File: src/rtl/spi_pkg.sv
// Shared types and frame-length helpers for the SPI host sequencer.
//   cmd_e         : 2-bit command placed in front of every frame payload
//   ctrl_state_e  : sequencer states
//   *_frame_len   : number of SS_n-low cycles per frame type
package spi_pkg;

  typedef enum logic [1:0] {
    WR_ADDR = 2'b00,
    WR_DATA = 2'b01,
    RD_ADDR = 2'b10,
    RD_DATA = 2'b11
  } cmd_e;

  typedef enum logic [2:0] {
    IDLE,
    ADDR_FRM,
    GAP_WAIT,
    DATA_FRM,
    RD_CAP,
    DONE
  } ctrl_state_e;

  // Select bit, W+2 command/payload bits, one trailing zero.
  function automatic int short_frame_len(input int w);
    return w + 4;
  endfunction

  // Command part, read latency, then W returned bits (last bit on the final low cycle).
  function automatic int read_frame_len(input int w, input int rd_lat);
    return 2 * w + rd_lat + 3;
  endfunction

  function automatic int frame_cnt_width(input int w, input int rd_lat);
    return $clog2(2 * w + rd_lat + 5);
  endfunction

endpackage

File: src/rtl/spi_frame_shifter.sv
// Serialises one frame word onto MOSI and deserialises the read reply from MISO.
//   clk_i, rst_n_i : clock, async active-low reset
//   start_i        : load word_i; the next cycle is the first SS_n-low cycle
//   word_i         : {cmd[1:0], payload[W-1:0]}
//   long_i         : frame is a RD_DATA frame (extended to capture the reply)
//   miso_i         : serial data from slave
//   mosi_o         : registered serial data to slave
//   cmd_end_o      : current cycle is the last cycle of the command part
//   frame_done_o   : current cycle is the last low cycle of the frame
//   rx_next_o      : reply word including the bit sampled this cycle
module spi_frame_shifter
  import spi_pkg::*;
#(
  parameter int W      = 8,
  parameter int RD_LAT = 2
) (
  input  logic         clk_i,
  input  logic         rst_n_i,
  input  logic         start_i,
  input  logic [W+1:0] word_i,
  input  logic         long_i,
  input  logic         miso_i,
  output logic         mosi_o,
  output logic         cmd_end_o,
  output logic         frame_done_o,
  output logic [W-1:0] rx_next_o
);

  localparam int CW = frame_cnt_width(W, RD_LAT);
  localparam logic [CW-1:0] CMD_LAST  = CW'(short_frame_len(W) - 1);
  localparam logic [CW-1:0] LONG_LAST = CW'(read_frame_len(W, RD_LAT) - 1);
  localparam logic [CW-1:0] CAP_FIRST = CW'(W + 3 + RD_LAT);

  logic          active_q, active_d;
  logic          long_q, long_d;
  logic          mosi_q, mosi_d;
  logic [CW-1:0] cnt_q, cnt_d;
  logic [W+1:0]  word_q, word_d;
  logic [W-2:0]  rx_q, rx_d;
  logic          last_c;

  assign last_c       = active_q && (cnt_q == (long_q ? LONG_LAST : CMD_LAST));
  assign frame_done_o = last_c;
  assign cmd_end_o    = active_q && (cnt_q == CMD_LAST);
  assign rx_next_o    = {rx_q, miso_i};
  assign mosi_o       = mosi_q;

  // cnt_q is the 0-based index of the current low cycle. The select bit is
  // shown on the first cycle and repeated on the second, because the word is
  // only shifted after it has been presented twice; zeros then fill in behind.
  always_comb begin
    active_d = active_q;
    long_d   = long_q;
    cnt_d    = cnt_q;
    word_d   = word_q;
    rx_d     = rx_q;
    mosi_d   = 1'b0;
    if (start_i) begin
      active_d = 1'b1;
      long_d   = long_i;
      cnt_d    = '0;
      word_d   = word_i;
      rx_d     = '0;
      mosi_d   = word_i[W+1];
    end else if (active_q) begin
      if (long_q && (cnt_q >= CAP_FIRST)) begin
        rx_d = rx_next_o[W-2:0];
      end
      if (last_c) begin
        active_d = 1'b0;
      end else begin
        cnt_d  = cnt_q + CW'(1);
        mosi_d = word_q[W+1];
        word_d = {word_q[W:0], 1'b0};
      end
    end
  end

  always_ff @(posedge clk_i or negedge rst_n_i) begin
    if (!rst_n_i) begin
      active_q <= 1'b0;
      long_q   <= 1'b0;
      mosi_q   <= 1'b0;
      cnt_q    <= '0;
      word_q   <= '0;
      rx_q     <= '0;
    end else begin
      active_q <= active_d;
      long_q   <= long_d;
      mosi_q   <= mosi_d;
      cnt_q    <= cnt_d;
      word_q   <= word_d;
      rx_q     <= rx_d;
    end
  end

endmodule

File: src/rtl/spi_master_ctrl.sv
// Host-side sequencer: turns one memory request into an address frame and a
// data frame towards the SPI slave/RAM wrapper; reads return the captured word.
//   clk_i, rst_n_i : clock, async active-low reset
//   req_valid_i/req_ready_o, req_write_i, req_addr_i, req_wdata_i : request
//   rsp_valid_o    : one-cycle pulse, read data valid
//   rsp_rdata_o    : last read data, held until the next read completes
//   busy_o         : operation in progress
//   ss_n_o, mosi_o, miso_i : SPI lines (ss_n_o and mosi_o registered)
//
// state    | meaning
// IDLE     | SS_n high, ready for a request
// ADDR_FRM | sending WR_ADDR / RD_ADDR frame
// GAP_WAIT | SS_n high between the two frames
// DATA_FRM | sending WR_DATA frame, or command part of RD_DATA frame
// RD_CAP   | RD_DATA frame kept open for latency + reply bits
// DONE     | SS_n high for one cycle, read response presented
module spi_master_ctrl
  import spi_pkg::*;
#(
  parameter  int MEM_DEPTH = 256,
  parameter  int RD_LAT    = 2,
  parameter  int GAP       = 1,
  localparam int W         = $clog2(MEM_DEPTH)
) (
  input  logic         clk_i,
  input  logic         rst_n_i,
  input  logic         req_valid_i,
  output logic         req_ready_o,
  input  logic         req_write_i,
  input  logic [W-1:0] req_addr_i,
  input  logic [W-1:0] req_wdata_i,
  output logic         rsp_valid_o,
  output logic [W-1:0] rsp_rdata_o,
  output logic         busy_o,
  output logic         ss_n_o,
  output logic         mosi_o,
  input  logic         miso_i
);

  localparam int GAP_W = (GAP > 1) ? $clog2(GAP) : 1;

  ctrl_state_e state_q, state_d;
  logic             ss_n_q, ss_n_d;
  logic [GAP_W-1:0] gap_q, gap_d;
  logic             wr_q, wr_d;
  logic [W-1:0]     addr_q, addr_d;
  logic [W-1:0]     wdata_q, wdata_d;
  logic             rsp_valid_q, rsp_valid_d;
  logic [W-1:0]     rsp_rdata_q, rsp_rdata_d;

  logic             frm_start;
  logic             frm_long;
  cmd_e             frm_cmd;
  logic [W-1:0]     frm_payload;
  logic [W+1:0]     frm_word;
  logic             frm_cmd_end;
  logic             frm_done;
  logic [W-1:0]     frm_rx_next;

  assign frm_word = {frm_cmd, frm_payload};

  spi_frame_shifter #(
    .W      (W),
    .RD_LAT (RD_LAT)
  ) u_shifter (
    .clk_i        (clk_i),
    .rst_n_i      (rst_n_i),
    .start_i      (frm_start),
    .word_i       (frm_word),
    .long_i       (frm_long),
    .miso_i       (miso_i),
    .mosi_o       (mosi_o),
    .cmd_end_o    (frm_cmd_end),
    .frame_done_o (frm_done),
    .rx_next_o    (frm_rx_next)
  );

  always_comb begin
    state_d     = state_q;
    ss_n_d      = ss_n_q;
    gap_d       = gap_q;
    wr_d        = wr_q;
    addr_d      = addr_q;
    wdata_d     = wdata_q;
    rsp_valid_d = 1'b0;
    rsp_rdata_d = rsp_rdata_q;
    frm_start   = 1'b0;
    frm_long    = 1'b0;
    frm_cmd     = WR_ADDR;
    frm_payload = '0;
    unique case (state_q)
      IDLE: begin
        ss_n_d = 1'b1;
        if (req_valid_i) begin
          wr_d        = req_write_i;
          addr_d      = req_addr_i;
          wdata_d     = req_wdata_i;
          frm_start   = 1'b1;
          frm_cmd     = req_write_i ? WR_ADDR : RD_ADDR;
          frm_payload = req_addr_i;
          ss_n_d      = 1'b0;
          state_d     = ADDR_FRM;
        end
      end
      ADDR_FRM: begin
        if (frm_done) begin
          ss_n_d  = 1'b1;
          gap_d   = GAP_W'(GAP - 1);
          state_d = GAP_WAIT;
        end
      end
      GAP_WAIT: begin
        if (gap_q == '0) begin
          frm_start   = 1'b1;
          frm_long    = !wr_q;
          frm_cmd     = wr_q ? WR_DATA : RD_DATA;
          frm_payload = wr_q ? wdata_q : '0;
          ss_n_d      = 1'b0;
          state_d     = DATA_FRM;
        end else begin
          gap_d = gap_q - GAP_W'(1);
        end
      end
      DATA_FRM: begin
        if (!wr_q) begin
          if (frm_cmd_end) state_d = RD_CAP;
        end else if (frm_done) begin
          ss_n_d  = 1'b1;
          state_d = DONE;
        end
      end
      RD_CAP: begin
        // The last reply bit is on MISO now; take it straight into the response.
        if (frm_done) begin
          ss_n_d      = 1'b1;
          rsp_valid_d = 1'b1;
          rsp_rdata_d = frm_rx_next;
          state_d     = DONE;
        end
      end
      DONE: begin
        ss_n_d  = 1'b1;
        state_d = IDLE;
      end
      default: begin
        ss_n_d  = 1'b1;
        state_d = IDLE;
      end
    endcase
  end

  always_ff @(posedge clk_i or negedge rst_n_i) begin
    if (!rst_n_i) begin
      state_q     <= IDLE;
      ss_n_q      <= 1'b1;
      gap_q       <= '0;
      wr_q        <= 1'b0;
      addr_q      <= '0;
      wdata_q     <= '0;
      rsp_valid_q <= 1'b0;
      rsp_rdata_q <= '0;
    end else begin
      state_q     <= state_d;
      ss_n_q      <= ss_n_d;
      gap_q       <= gap_d;
      wr_q        <= wr_d;
      addr_q      <= addr_d;
      wdata_q     <= wdata_d;
      rsp_valid_q <= rsp_valid_d;
      rsp_rdata_q <= rsp_rdata_d;
    end
  end

  assign req_ready_o = (state_q == IDLE);
  assign busy_o      = (state_q != IDLE);
  assign ss_n_o      = ss_n_q;
  assign rsp_valid_o = rsp_valid_q;
  assign rsp_rdata_o = rsp_rdata_q;

endmodule

File: config.mk
export PLATFORM = ihp-sg13g2
export DESIGN_NAME = spi_master_ctrl
export DESIGN_NICKNAME = d
export VERILOG_FILES = /design/src/rtl/spi_pkg.sv /design/src/rtl/spi_frame_shifter.sv /design/src/rtl/spi_master_ctrl.sv
export SDC_FILE = /design/constraint.sdc
export NUM_CORES = 1
export LEC_CHECK = 0
export BUFFER_PORTS_ARGS = -buffer_cell sg13g2_buf_1
export CORE_MARGIN = 17
export CORE_UTILIZATION = 40
export CTS_CLUSTER_SIZE = 4
export DETAILED_ROUTE_END_ITERATION = 12
export HOLD_SLACK_MARGIN = 0.02
export MAX_ROUTING_LAYER = Metal4
export PLACE_DENSITY = 0.59
export SYNTH_ARGS = -nofsm -noshare
export SYNTH_HDL_FRONTEND = slang
export SYNTH_SLANG_ARGS = --single-unit
File: constraint.sdc
create_clock -name clk_i -period 1.74 [get_ports clk_i]
set_input_delay 0.087 -clock clk_i [delete_from_list [all_inputs] [get_ports clk_i]]
set_output_delay 0.087 -clock clk_i [all_outputs]
set_load 0.005 [all_outputs]
# Word-level counts from Yosys, hierarchy flattened
# Cells that the tools add are included.
totals:
  elab_cells: 92
  input_bits: 21
  latch_bits: 0
  ramBits: 0
  output_inout_bits: 13
  mem_count: 0
  reg_bits: 48
  romBits: 0
classes:
  mul: 0
  n_div: 0
  n_addsub: 2
  n_bitwise: 0
  order_cmp: 1
  eq_ne: 12
  reduce_logical: 17
  n_shift: 0
  n_mux: 47
ops:
  columns: ["op", "n"]
  rows:
  - ["10-bit 2-to-1 mux", 3]
  - ["8-bit 2-to-1 mux", 3]
  - ["7-bit 2-to-1 mux", 3]
  - ["5-bit 2-to-1 mux", 4]
  - ["1-bit 2-to-1 mux", 18]
  - ["3-bit 2-to-1 mux", 6]
  - ["8-bit one-hot mux with 2 select lines", 1]
  - ["3-bit one-hot mux with 5 select lines", 1]
  - ["2-bit AND reduction", 6]
  - ["2-bit inequality test (second input constant)", 5]
  - ["2-bit 2-to-1 mux", 4]
  - ["3-bit by 2-bit == test with 1-bit output (second input constant)", 2]
  - ["2-bit nonzero test", 3]
  - ["5-bit by 1-bit adder with 5-bit output (second input constant)", 1]
  - ["5-bit by 4-bit == test with 1-bit output (second input constant)", 1]
  - ["5-bit == test", 1]
  - ["5-bit by 4-bit >= comparator with 1-bit output (second input constant)", 1]
  - ["1-bit one-hot mux with 2 select lines", 2]
  - ["1-bit one-hot mux with 4 select lines", 1]
  - ["2-bit one-hot mux with 2 select lines", 1]
  - ["4-bit AND reduction", 1]
  - ["3-bit by 1-bit == test with 1-bit output (second input constant)", 1]
  - ["3-bit == test (second input constant)", 1]
  - ["1-bit logical AND", 3]
  - ["other kinds (6)", 6]

# Depth between registers and ports, before layout
# Gate-level depths: netlist of the first run.
depth:
  word_depth: 6
  depth_mapped: 8
  ltp_nobuf: 5

# Modules after synthesis
# A second synthesis of the first run with hierarchy kept.
unflattened:
  cells_unflattened: 238
  area_unflattened_um2: 4256.2
by_module_without_submodules:
  columns: ["mod", "instances", "seq_area_each_um2", "cells_each", "area_per_inst_um2"]
  rows:
  - ["spi_frame_shifter", 1, 1224.7, 133, 2240.4]
  - ["spi_master_ctrl", 1, 1077.8, 105, 2015.8]

# Worst setup path after synthesis of the first run
# No wires, ideal clock.
synth_timing:
  path_type: "reg2reg"
  startpoint: "register u_shifter.active_q"
  endpoint: "register rsp_rdata_q[1], in the netlist rsp_rdata_o[1]"
  period_less_slack_ns: 1.046
  slack_ns: 0.694
  arrival_time_ns: 0.924
  path_stages_with_launch: 7
  n_path_buf: 1
  required_time_ns: 1.618
  setup_time_ns: 0.122
  cell_sequence: "dfrbpq_1 inv_1 nor4_1 nor2_1 nor2_2 buf_8 mux2_1"
synth_via:
  elab_chain_cells: 2
synth_rtl:
  columns: ["element", "line", "text"]
  rows:
  - ["start, declared", "spi_frame_shifter.sv:34", "logic active_q, active_d;"]
  - ["start signal, assigned", "spi_frame_shifter.sv:88", "active_q <= active_d;"]
  - ["1-bit logical AND", "spi_frame_shifter.sv:42", "assign last_c = active_q && (cnt_q == (long_q ? LONG_LAST : CMD_LAST));"]
  - ["2-bit AND reduction (no source line)", null, null]
  - ["end signal, assigned", "spi_master_ctrl.sv:170", "rsp_rdata_q <= rsp_rdata_d;"]
  - ["end, declared", "spi_master_ctrl.sv:49", "logic [W-1:0] rsp_rdata_q, rsp_rdata_d;"]
# Every way passes these cells.
# A chain may end at the register's enable or synchronous reset.

# Final worst setup path of the first run
layout_timing:
  startpoint: "register u_shifter.active_q"
  endpoint: "register rsp_rdata_q[4], in the netlist rsp_rdata_o[4]"
# The elaborated chain is that of the path after synthesis.

==> out/metrics.csv, run 1 <==
metric,value,unit
grt_usage,0.0736,
worstMarginPinSlew,317,ps
leakage,357,nW
die_h,136,um
fmax,727,MHz
start_util,0.418,
path_class,reg -> reg,
muxShareOfSynthArea,0.110,
min_path_type,in -> reg,
routed_wl,6460,um
postCtsResizedCells,0,
dr.pass1.iters,4,
synth_comb_area_leader,simple AND/OR/NAND/NOR gates,
power_frac_clock,0.227,
start_kind,register,
clockBufferDepth,2,
fin_skew,8.24,ps
switching_share,0.134,
fillers,603,
clock_sinks,47,
ys_seq_elements,47,
num-nets-final,290,
clockRootBuffer,buf_4,
intPower,1.61,mW
gp_congestion,0.629,
rows,26,
ys_warn_count,1,
cts_setup_buffers,0,
syn_nets,239,
vias,1601,
drv_fanout,0,
antenna_left,0,
synthSimpleGateAreaFrac,0.162,
seq_area_frac_synth,0.554,
seqPwrFrac,0.757,
vdd_drop_max,3.78,mV
hold_buffers,0,
synth_cell_types,34,
synth_xor_xnor_area_share,0.0175,
core,0.00995,mm2
boundaryPins,34,
r2r_cells,6,
power_density,411,mW/mm2
period_share,0.791,
hold-path-cell-count,3,
cts_tree,built,
p_comb_frac,0.017,
die-area,0.0185,mm2
via_per_inst,5.97,
synth_top_area_share,0.554,
die_w,136,um
h-tree-depth,3,
insertion_delay,240,ps
synthCells,218,
taps,0,
path_max_fanout,8,
tns,0,ps
arrival,1490,ps
relSlewSlack,0.874,
outcome,"complete, no violations",
max_cap_viol_count,0,
cts_buffers,9,
rsz0062_at_grt,no,
yosys-top-cells-area,"dfrbpq_1 (55%), mux2_1 (10%), o21ai_1 (3.1%)",
synth_flop_cell,dfrbpq_1,
clkTransAtPathRegs,50,ps
syn_to_final_growth,8.73,%
syn_area_per_cell,19.1,um2
gr-total-overflow,0,
netlist_area,0.00416,mm2
antenna_found_initial,0,
grt_start_max_net_pins,9,
min_period,1380,ps
setup_viol,0,
drt_iter0_drc,105,
synth-compound-area-share,0.103,
endpoint_kind,register,
drc_errors,0,
critPathRequiredTime,1860,ps
holdWs,32.9,ps
diodes,0,
grt_pass1_vias,1773,
final-hold-violation-count,0,
synth_largest_area_cell,dfrbpq_1,
routedWlPerCell,24.1,um
drv_slew,0,
grt_first_pass_wirelength,10800,um
layout-drive-gt1-share,0.0784,
port_buffers,33,
dp_hpwl,5070,um
p_switching,0.249,mW
cells in the mapped netlist (2+ instances only):
cell,number
dfrbpq_1,47
nor2_2,3
and3_1,2
nand2_1,16
a21o_1,3
a21oi_1,11
mux2_1,24
nor3_1,3
a221oi_1,3
nor2b_1,5
o21ai_1,14
buf_2,4
nand2b_1,12
a22oi_1,11
nor4_1,3
and2_1,5
xor2_1,2
or2_2,2
nor3_2,2
xnor2_1,3
buf_8,3
nor2_1,11
inv_1,18
final cells by class:
class / instances / area [um2] / area share
inverters: 18 / 98.0 / 0.0217
clock inverters: 1 / 5.44 / 0.00120
flip-flops and latches: 47 / 2300 / 0.509
repair buffers: 49 / 356 / 0.0787
multi-input cells: 144 / 1630 / 0.360
clock buffers: 9 / 131 / 0.0289
sequential cells by signal, indices dropped and copies added (netlist names):
name and cells:
u_shifter.rx_q 7, wr_q 1, u_shifter.long_q 1, ss_n_o 1, u_shifter.active_q 1, rsp_valid_o 1, wdata_q 8, u_shifter.mosi_o 1
rsp_rdata_o 8, u_shifter.cnt_q 5, state_q 3, u_shifter.word_q 10
layout by cell type (no fill, tap or decap), drive strengths merged, types with 3 or more instances in the layout:
cell type  instances
a22oi             11
o21ai             14
inv               19
nand2b            13
or2                3
nor3               5
dfrbpq            47
a21oi             11
mux2              25
a21o               3
nor2              14
a221oi             3
xnor2              3
nor2b              5
nor4               4
nand2             17
and2               5
buf               58
stage by stage:
stage,cells,utilization,area (um2),worst slack (ps),power (mW)
6_report,268,0.454,4520,364,1.86
5_1_grt,268,0.454,4520,274,1.91
4_1_cts,268,0.454,4520,366,1.87
3_5_place_dp,258,0.441,4390,393,1.46
3_3_place_gp,258,0.441,4390,426,1.46
2_1_floorplan,218,-,4160,694,1.43
routing by layer:
metal / global-route usage / routed length, um / part of all wire
Metal2: 0.126 / 3240 / 0.50
Metal3: 0.0898 / 3130 / 0.48
Metal4: 0 / 91 / 0.014
Metal5: - / 0 / 0
final timing paths:
check / from / slack (ps) / endpoint
max: u_shifter.active_q / 360 / rsp_rdata_o[4]
min: miso_i / 30 / u_shifter.rx_q[0]
max reg2reg: u_shifter.active_q / 360 / rsp_rdata_o[4]
min reg2reg: u_shifter.word_q[0] / 310 / u_shifter.word_q[0]
max in group asynchronous: rst_n_i / 1120 / u_shifter.cnt_q[2]
min in group asynchronous: rst_n_i / 130 / wdata_q[3]
power groups by stage:
stage | combinational [mW] | clock (mW) | sequential, mW
2_1_floorplan | 0.00307 | 0 | 1.42
3_3_place_gp | 0.0315 | 0 | 1.42
3_5_place_dp | 0.0317 | 0 | 1.42
4_1_cts | 0.0318 | 0.433 | 1.40
5_1_grt | 0.0357 | 0.468 | 1.40
6_report | 0.0309 | 0.421 | 1.41
logic make-up (layout without fill, tap and decap cells):
| family | count (synthesis) | after routing |
|---|---|---|
| xor+xnor | 5 | 5 |
| compound gates | 42 | 42 |
| simple gates | 72 | 72 |
| mux | 25 | 25 |
| flops | 47 | 47 |
| buf+inv | 27 | 77 |
worst max-delay path, stage by stage (launching register included):
cell	delay, ps
dfrbpq_1	250
inv_1	130
nor4_1	250
nor2_1	140
nor2_2	80
buf_1	200
mux2_1	200
Power figures use the tool's default switching activity.
==> run 2: changes to the inputs <==
--- a/config.mk
+++ b/config.mk
@@ -5,6 +5,7 @@
 export SDC_FILE = /design/constraint.sdc
 export NUM_CORES = 1
 export LEC_CHECK = 0
+export ABC_AREA = 1
 export BUFFER_PORTS_ARGS = -buffer_cell sg13g2_buf_1
 export CORE_MARGIN = 17
 export CORE_UTILIZATION = 40
==> constraint.sdc (replaced) <==
create_clock -name clk_i -period 1.4 [get_ports clk_i]
set_input_delay 0.07 -clock clk_i [delete_from_list [all_inputs] [get_ports clk_i]]
set_output_delay 0.07 -clock clk_i [all_outputs]
set_load 0.005 [all_outputs]
==> out/metrics.csv, run 2 <==
metric,value,unit,change
diodes,0,,unchanged
grt_first_pass_wirelength,11000,um,+2.1%
max_cap_viol_count,0,,unchanged
routedWlPerCell,21.0,um,-13%
min_path_type,in -> reg,,
cts_buffers,9,,unchanged
clock_sinks,47,,unchanged
tns,0,ps,unchanged
cts_tree,built,,
fin_util,0.471,,+0.0170
relSlewSlack,0.880,,+0.00658
drc_errors,0,,unchanged
path_max_fanout,5,,-3
antenna_left,0,,unchanged
dp_hpwl,5150,um,+1.6%
netlist_area,0.00405,mm2,-2.6%
syn_area_per_cell,16.3,um2,-15%
drv_slew,0,,unchanged
layout_common_cells,"nand2_1 (56), buf_1 (55), dfrbpq_1 (47), a21oi_1 (25)",,
fmax,865,MHz,+19%
cts_setup_buffers,0,,unchanged
clkTransAtPathRegs,50,ps,about the same
synth_flop_cell,dfrbpq_1,,
clockBufferDepth,2,,unchanged
final_common_cell,nand2_1,,
start_util,0.411,,-0.00704
synth_largest_area_cell,dfrbpq_1,,
rows,26,,unchanged
critPathRequiredTime,1500,ps,-360 ps
layout-drive-gt1-share,0.0696,,-0.00874
die_w,135,um,-0.99%
dr.pass1.iters,4,,unchanged
arrival,1260,ps,-230 ps
largest_register_ffs,10,,unchanged
setup_viol,0,,unchanged
p_switching,0.956,mW,+280%
min_period,1160,ps,-220 ps
taps,0,,unchanged
power_density,850,mW/mm2,+110%
via_per_inst,5.53,,-7.3%
seq_area_frac_synth,0.569,,+0.0148
top_register,u_shifter.word_q,,
vias,1749,,+9.2%
synthTopCellsByCount,"nand2_1 (56), dfrbpq_1 (47), a21oi_1 (25)",,
core,0.00986,mm2,-0.95%
ys_seq_elements,47,,unchanged
antenna_found_initial,0,,unchanged
fin_skew,5.67,ps,-2.58 ps
power_frac_clock,0.133,,-0.094
outcome,"complete, no violations",,
yosys-top-cells-area,"dfrbpq_1 (57%), nand2_1 (10%), a21oi_1 (5.6%)",,
p_comb_frac,0.237,,+0.220
grt_start_max_net_pins,9,,unchanged
num-nets-final,338,,+17%
vdd_drop_max,5.88,mV,+55%
clockRootBuffer,buf_4,,
gr-total-overflow,0,,unchanged
path_class,reg -> reg,,
die_h,135,um,-0.99%
grt_pass1_vias,1892,,+6.7%
endpoint_kind,register,,
start_kind,register,,
leakage,345,nW,-3.2%
grt_usage,0.0763,,+0.00269
insertion_delay,230,ps,about the same
period_share,0.826,,+0.0348
syn_to_final_growth,14.7,%,
synth_cell_types,24,,-29%
routed_wl,6630,um,+2.7%
port_buffers,33,,unchanged
final-hold-violation-count,0,,unchanged
worstMarginPinSlew,300,ps,-16.5 ps
drv_fanout,0,,unchanged
synth_top_area_share,0.569,,+0.0148
drt_iter0_drc,97,,-7.6%
rsz0062_at_grt,no,,
intPower,2.99,mW,+86%
boundaryPins,34,,unchanged
h-tree-depth,3,,unchanged
synth_most_common_cell,nand2_1,,
synthCells,249,,+14%
syn_nets,270,,+13%
ys_warn_count,1,,unchanged
switching_share,0.242,,+0.108
die-area,0.0181,mm2,-2.0%
seqPwrFrac,0.630,,-0.127
gp_congestion,0.587,,-6.6%
run 2: cell types whose count changed after synthesis, sizes merged, moves of 5 or more:
cell    before  now
a21oi       11   25
a22oi       11    2
and2         5    0
inv         18   26
mux2        25    8
nand2       17   59
nand2b      13    1
nand3        1    7
nor2        14   25
o21ai       14   24
run 2: cell type report:
class / count / area (um2)
clock inverter: 1 / 5.44
timing repair buffer: 66 / 572
fill: 608 / 5210
sequential: 47 / 2300
clock buffer: 9 / 131
multi-input combinational: 167 / 1480
inverter: 26 / 152
run 2: final timing paths:
check / start / end / slack [ps] / depth (start not counted)
max in group asynchronous: rst_n_i / u_shifter.word_q[6] / 880 / 3
worst min-delay path: req_addr_i[2] / u_shifter.word_q[2] / 40 / 3
min in group asynchronous: rst_n_i / state_q[2] / 120 / 1
worst min register to register: rsp_rdata_o[5] / rsp_rdata_o[5] / 290 / 2
worst max-delay path: u_shifter.cnt_q[0] / rsp_rdata_o[4] / 240 / 7
worst max register to register: u_shifter.cnt_q[0] / rsp_rdata_o[4] / 240 / 7
run 2: power groups by stage:
stage	combinational (mW)	sequential [mW]	clock, mW
global placement	0.920	2.51	0
global route	1.08	2.52	0.594
detailed placement	0.933	2.52	0
CTS	0.949	2.49	0.543
floorplan	0.708	2.47	0
finish	0.938	2.49	0.524
run 2: cell families after synthesis:
logic type	count (synthesis)	share of synthesized area
AND/OR/NAND/NOR	105	0.205
flip-flops	47	0.569
multiplexers	8	0.0358
AO/OA/AOI/OAI	52	0.119
XOR/XNOR	2	0.00717
buffers and inverters	35	0.0650
run 2: through the flow:
step | hold WS [ps] | setup slack, ps | cells | power, mW | cell area (um2)
floorplan | 167 | 457 | 249 | 3.18 | 4050
global placement | 259 | 240 | 296 | 3.43 | 4350
detailed placement | 262 | 259 | 296 | 3.45 | 4350
CTS | 20.4 | 217 | 314 | 3.98 | 4610
global route | 22.8 | 57.8 | 316 | 4.20 | 4650
finish | 38.0 | 244 | 316 | 3.95 | 4650
run 2: repair_timing:
action	CTS	global route
hold buffers	8	2
gates resized for setup	0	0
hold endpoints to repair	8	2
run 2: worst max-delay path, cell delays in order, from the launching register on:
cell and delay [ps]:
dfrbpq_1 220, nand2_2 110, nor2b_2 70, nand3_1 100, nand2_1 70, nand3_1 190, buf_1 170, o21ai_1 100
run 2: metal layers:
layer   global-route usage  wire length (um)
Metal5                   -                 0
Metal3              0.0888              2950
Metal4                   0                52
Metal2               0.136              3620
==> run 3: changes to the inputs <==
--- a/config.mk
+++ b/config.mk
@@ -13,7 +13,7 @@
 export DETAILED_ROUTE_END_ITERATION = 12
 export HOLD_SLACK_MARGIN = 0.02
 export MAX_ROUTING_LAYER = Metal4
-export PLACE_DENSITY = 0.59
+export PLACE_DENSITY = 0.62
 export SYNTH_ARGS = -nofsm -noshare
 export SYNTH_HDL_FRONTEND = slang
 export SYNTH_SLANG_ARGS = --single-unit
==> constraint.sdc (replaced) <==
create_clock -name clk_i -period 1 [get_ports clk_i]
set_input_delay 0.05 -clock clk_i [delete_from_list [all_inputs] [get_ports clk_i]]
set_output_delay 0.05 -clock clk_i [all_outputs]
set_load 0.005 [all_outputs]
==> out/metrics.csv, run 3 (synthesized netlist as in run 2, its figures left out) <==
metric,value,unit,change
outcome,"finished, violations left",,
violations,setup timing,,
drt_iter0_drc,89,,-8.2%
wl_metal2,4240,um,+17%
cts_buffers,9,,unchanged
clock_sinks,47,,unchanged
start_kind,register,,
fin_ws,-64.2,ps,-308 ps
dr.pass1.iters,4,,unchanged
start_util,0.411,,unchanged
dp_hpwl,5310,um,+3.2%
insertion_delay,230,ps,about the same
grt_first_pass_wirelength,11900,um,+8.1%
num-nets-final,374,,+11%
arrival,1180,ps,-80 ps
endpoint_kind,register,,
finalPower,6.07,mW,+54%
drv_slew,0,,unchanged
core,0.00986,mm2,unchanged
setup_viol,23,,+23
min_path_type,in -> reg,,
diodes,0,,unchanged
crit_path_cell_trace,inv_2 > nor2b_2 > nand3_1 > nand3_1 > buf_4 > nand2_2 > buf_4 > inv_2 > nand2_1 > nand2_1,,
slowest_stage,dfrbpq_2,,
grt_usage,0.0816,,+0.00526
die_w,135,um,unchanged
rsz0062_at_grt,yes,,
layout-drive-gt1-share,0.202,,+0.132
wl_metal4,105,um,+100%
fmax,940,MHz,+8.6%
final_common_cell,buf_1,,
route.metal3.wl,3230,um,+9.4%
gp_congestion,0.579,,-1.3%
via_per_inst,5.48,,-0.99%
routed_wl,7580,um,+14%
relSlewSlack,0.892,,+0.0113
fillers,561,,-7.7%
largest_register_ffs,10,,unchanged
rows,26,,unchanged
routedWlPerCell,21.5,um,+2.6%
die-area,0.0181,mm2,unchanged
grt_start_max_net_pins,9,,unchanged
worstMarginPinSlew,272,ps,-28.3 ps
drc_errors,0,,unchanged
layout_common_cells,"buf_1 (67), nand2_1 (51), dfrbpq_1 (40), o21ai_1 (24), a21oi_1 (23)",,
clkTransAtPathRegs,50,ps,about the same
slowest_delay,210,ps,about the same
leakage,318,nW,-7.9%
cts_tree,built,,
min_period,1060,ps,-91.6 ps
boundaryPins,34,,unchanged
vdd_drop_max,15.0,mV,+150%
top_register,u_shifter.word_q,,
gr-total-overflow,0,,unchanged
fin_skew,6.27,ps,+0.606 ps
path_class,reg -> reg,,
power_density,1150,mW/mm2,+35%
final-hold-violation-count,0,,unchanged
antenna_found_initial,0,,unchanged
fin_util,0.535,,+0.0635
place_ws,-47.4,ps,-306 ps
clockBufferDepth,2,,unchanged
critPathRequiredTime,1120,ps,-380 ps
h-tree-depth,3,,unchanged
antenna_left,0,,unchanged
instances_no_fill,352,,+11%
grt_pass1_vias,2040,,+7.8%
syn_to_final_growth,30.2,%,
path_max_fanout,6,,+1
drv_fanout,0,,unchanged
tns,-579,ps,-579 ps
die_h,135,um,unchanged
vias,1929,,+10%
period_share,1.06,,+0.239
place_inst,316,,+6.8%
taps,0,,unchanged
port_buffers,33,,unchanged
clockRootBuffer,buf_4,,
max_cap_viol_count,0,,unchanged
## run 3: changes by cell type in the layout (fill, tap and decap cells not counted), sizes merged
cell         delta
buf            +33
dlygate4sd3     +3
## run 3: timing repair
| action | CTS | global route |
|---|---|---|
| gates resized for setup | 15 | 24 |
| gates cloned | 0 | 0 |
| endpoints found under the setup margin | 31 | 44 |
| pin swaps | 2 | 6 |
| setup buffers | 2 | 11 |
| hold buffers | 12 | 1 |
| hold endpoints to repair | 13 | 1 |
## run 3: metal layers
layer | share of wire | global-route usage
Metal2 | 0.56 | 0.145
Metal3 | 0.43 | 0.0957
Metal4 | 0.014 | 0
Metal5 | 0 | -
## run 3: worst paths after layout
path,startpoint,to,slack [ps],cells past startpoint
hold reg to reg,rsp_rdata_o[0],rsp_rdata_o[0],290,2
setup reg to reg,u_shifter.cnt_q[2],u_shifter.word_q[0],-60,10
hold / removal,req_addr_i[7],u_shifter.word_q[7],30,3
min in group asynchronous,rst_n_i,u_shifter.cnt_q[1],160,1
max in group asynchronous,rst_n_i,rsp_rdata_o[6],520,3
setup / recovery,u_shifter.cnt_q[2],u_shifter.word_q[0],-60,10
## run 3: power breakdown
group | total, mW | switching [mW] | internal (mW)
clock network | 0.744 | 0.410 | 0.334
registers | 3.51 | 0.209 | 3.30
logic | 1.81 | 0.924 | 0.889
## run 3: area by class of cell
| cell class | count | area (um2) | area share |
|---|---|---|---|
| Sequential cell | 47 | 2320 | 0.439 |
| Multi-Input combinational cell | 167 | 1570 | 0.298 |
| Timing Repair Buffer | 102 | 1070 | 0.204 |
| Inverter | 26 | 176 | 0.0334 |
| Clock buffer | 9 | 131 | 0.0248 |
| Clock inverter | 1 | 5.44 | 0.00103 |
## run 3: through the flow
| step | hold WS (ps) | area [um2] |
|---|---|---|
| after CTS | 21.2 | 5030 |
| after global routing | 33.1 | 5270 |
| after global placement | 239 | 4640 |
| after floorplan | 147 | 4050 |
| final | 29.4 | 5270 |
| after detailed placement | 241 | 4640 |
## run 3: critical path, delay by kind of cell (launching register included)
family / cells / cell delay, ps
DFF: 1 / 210
and+or+nand+nor: 6 / 460
buffers and inverters: 4 / 270
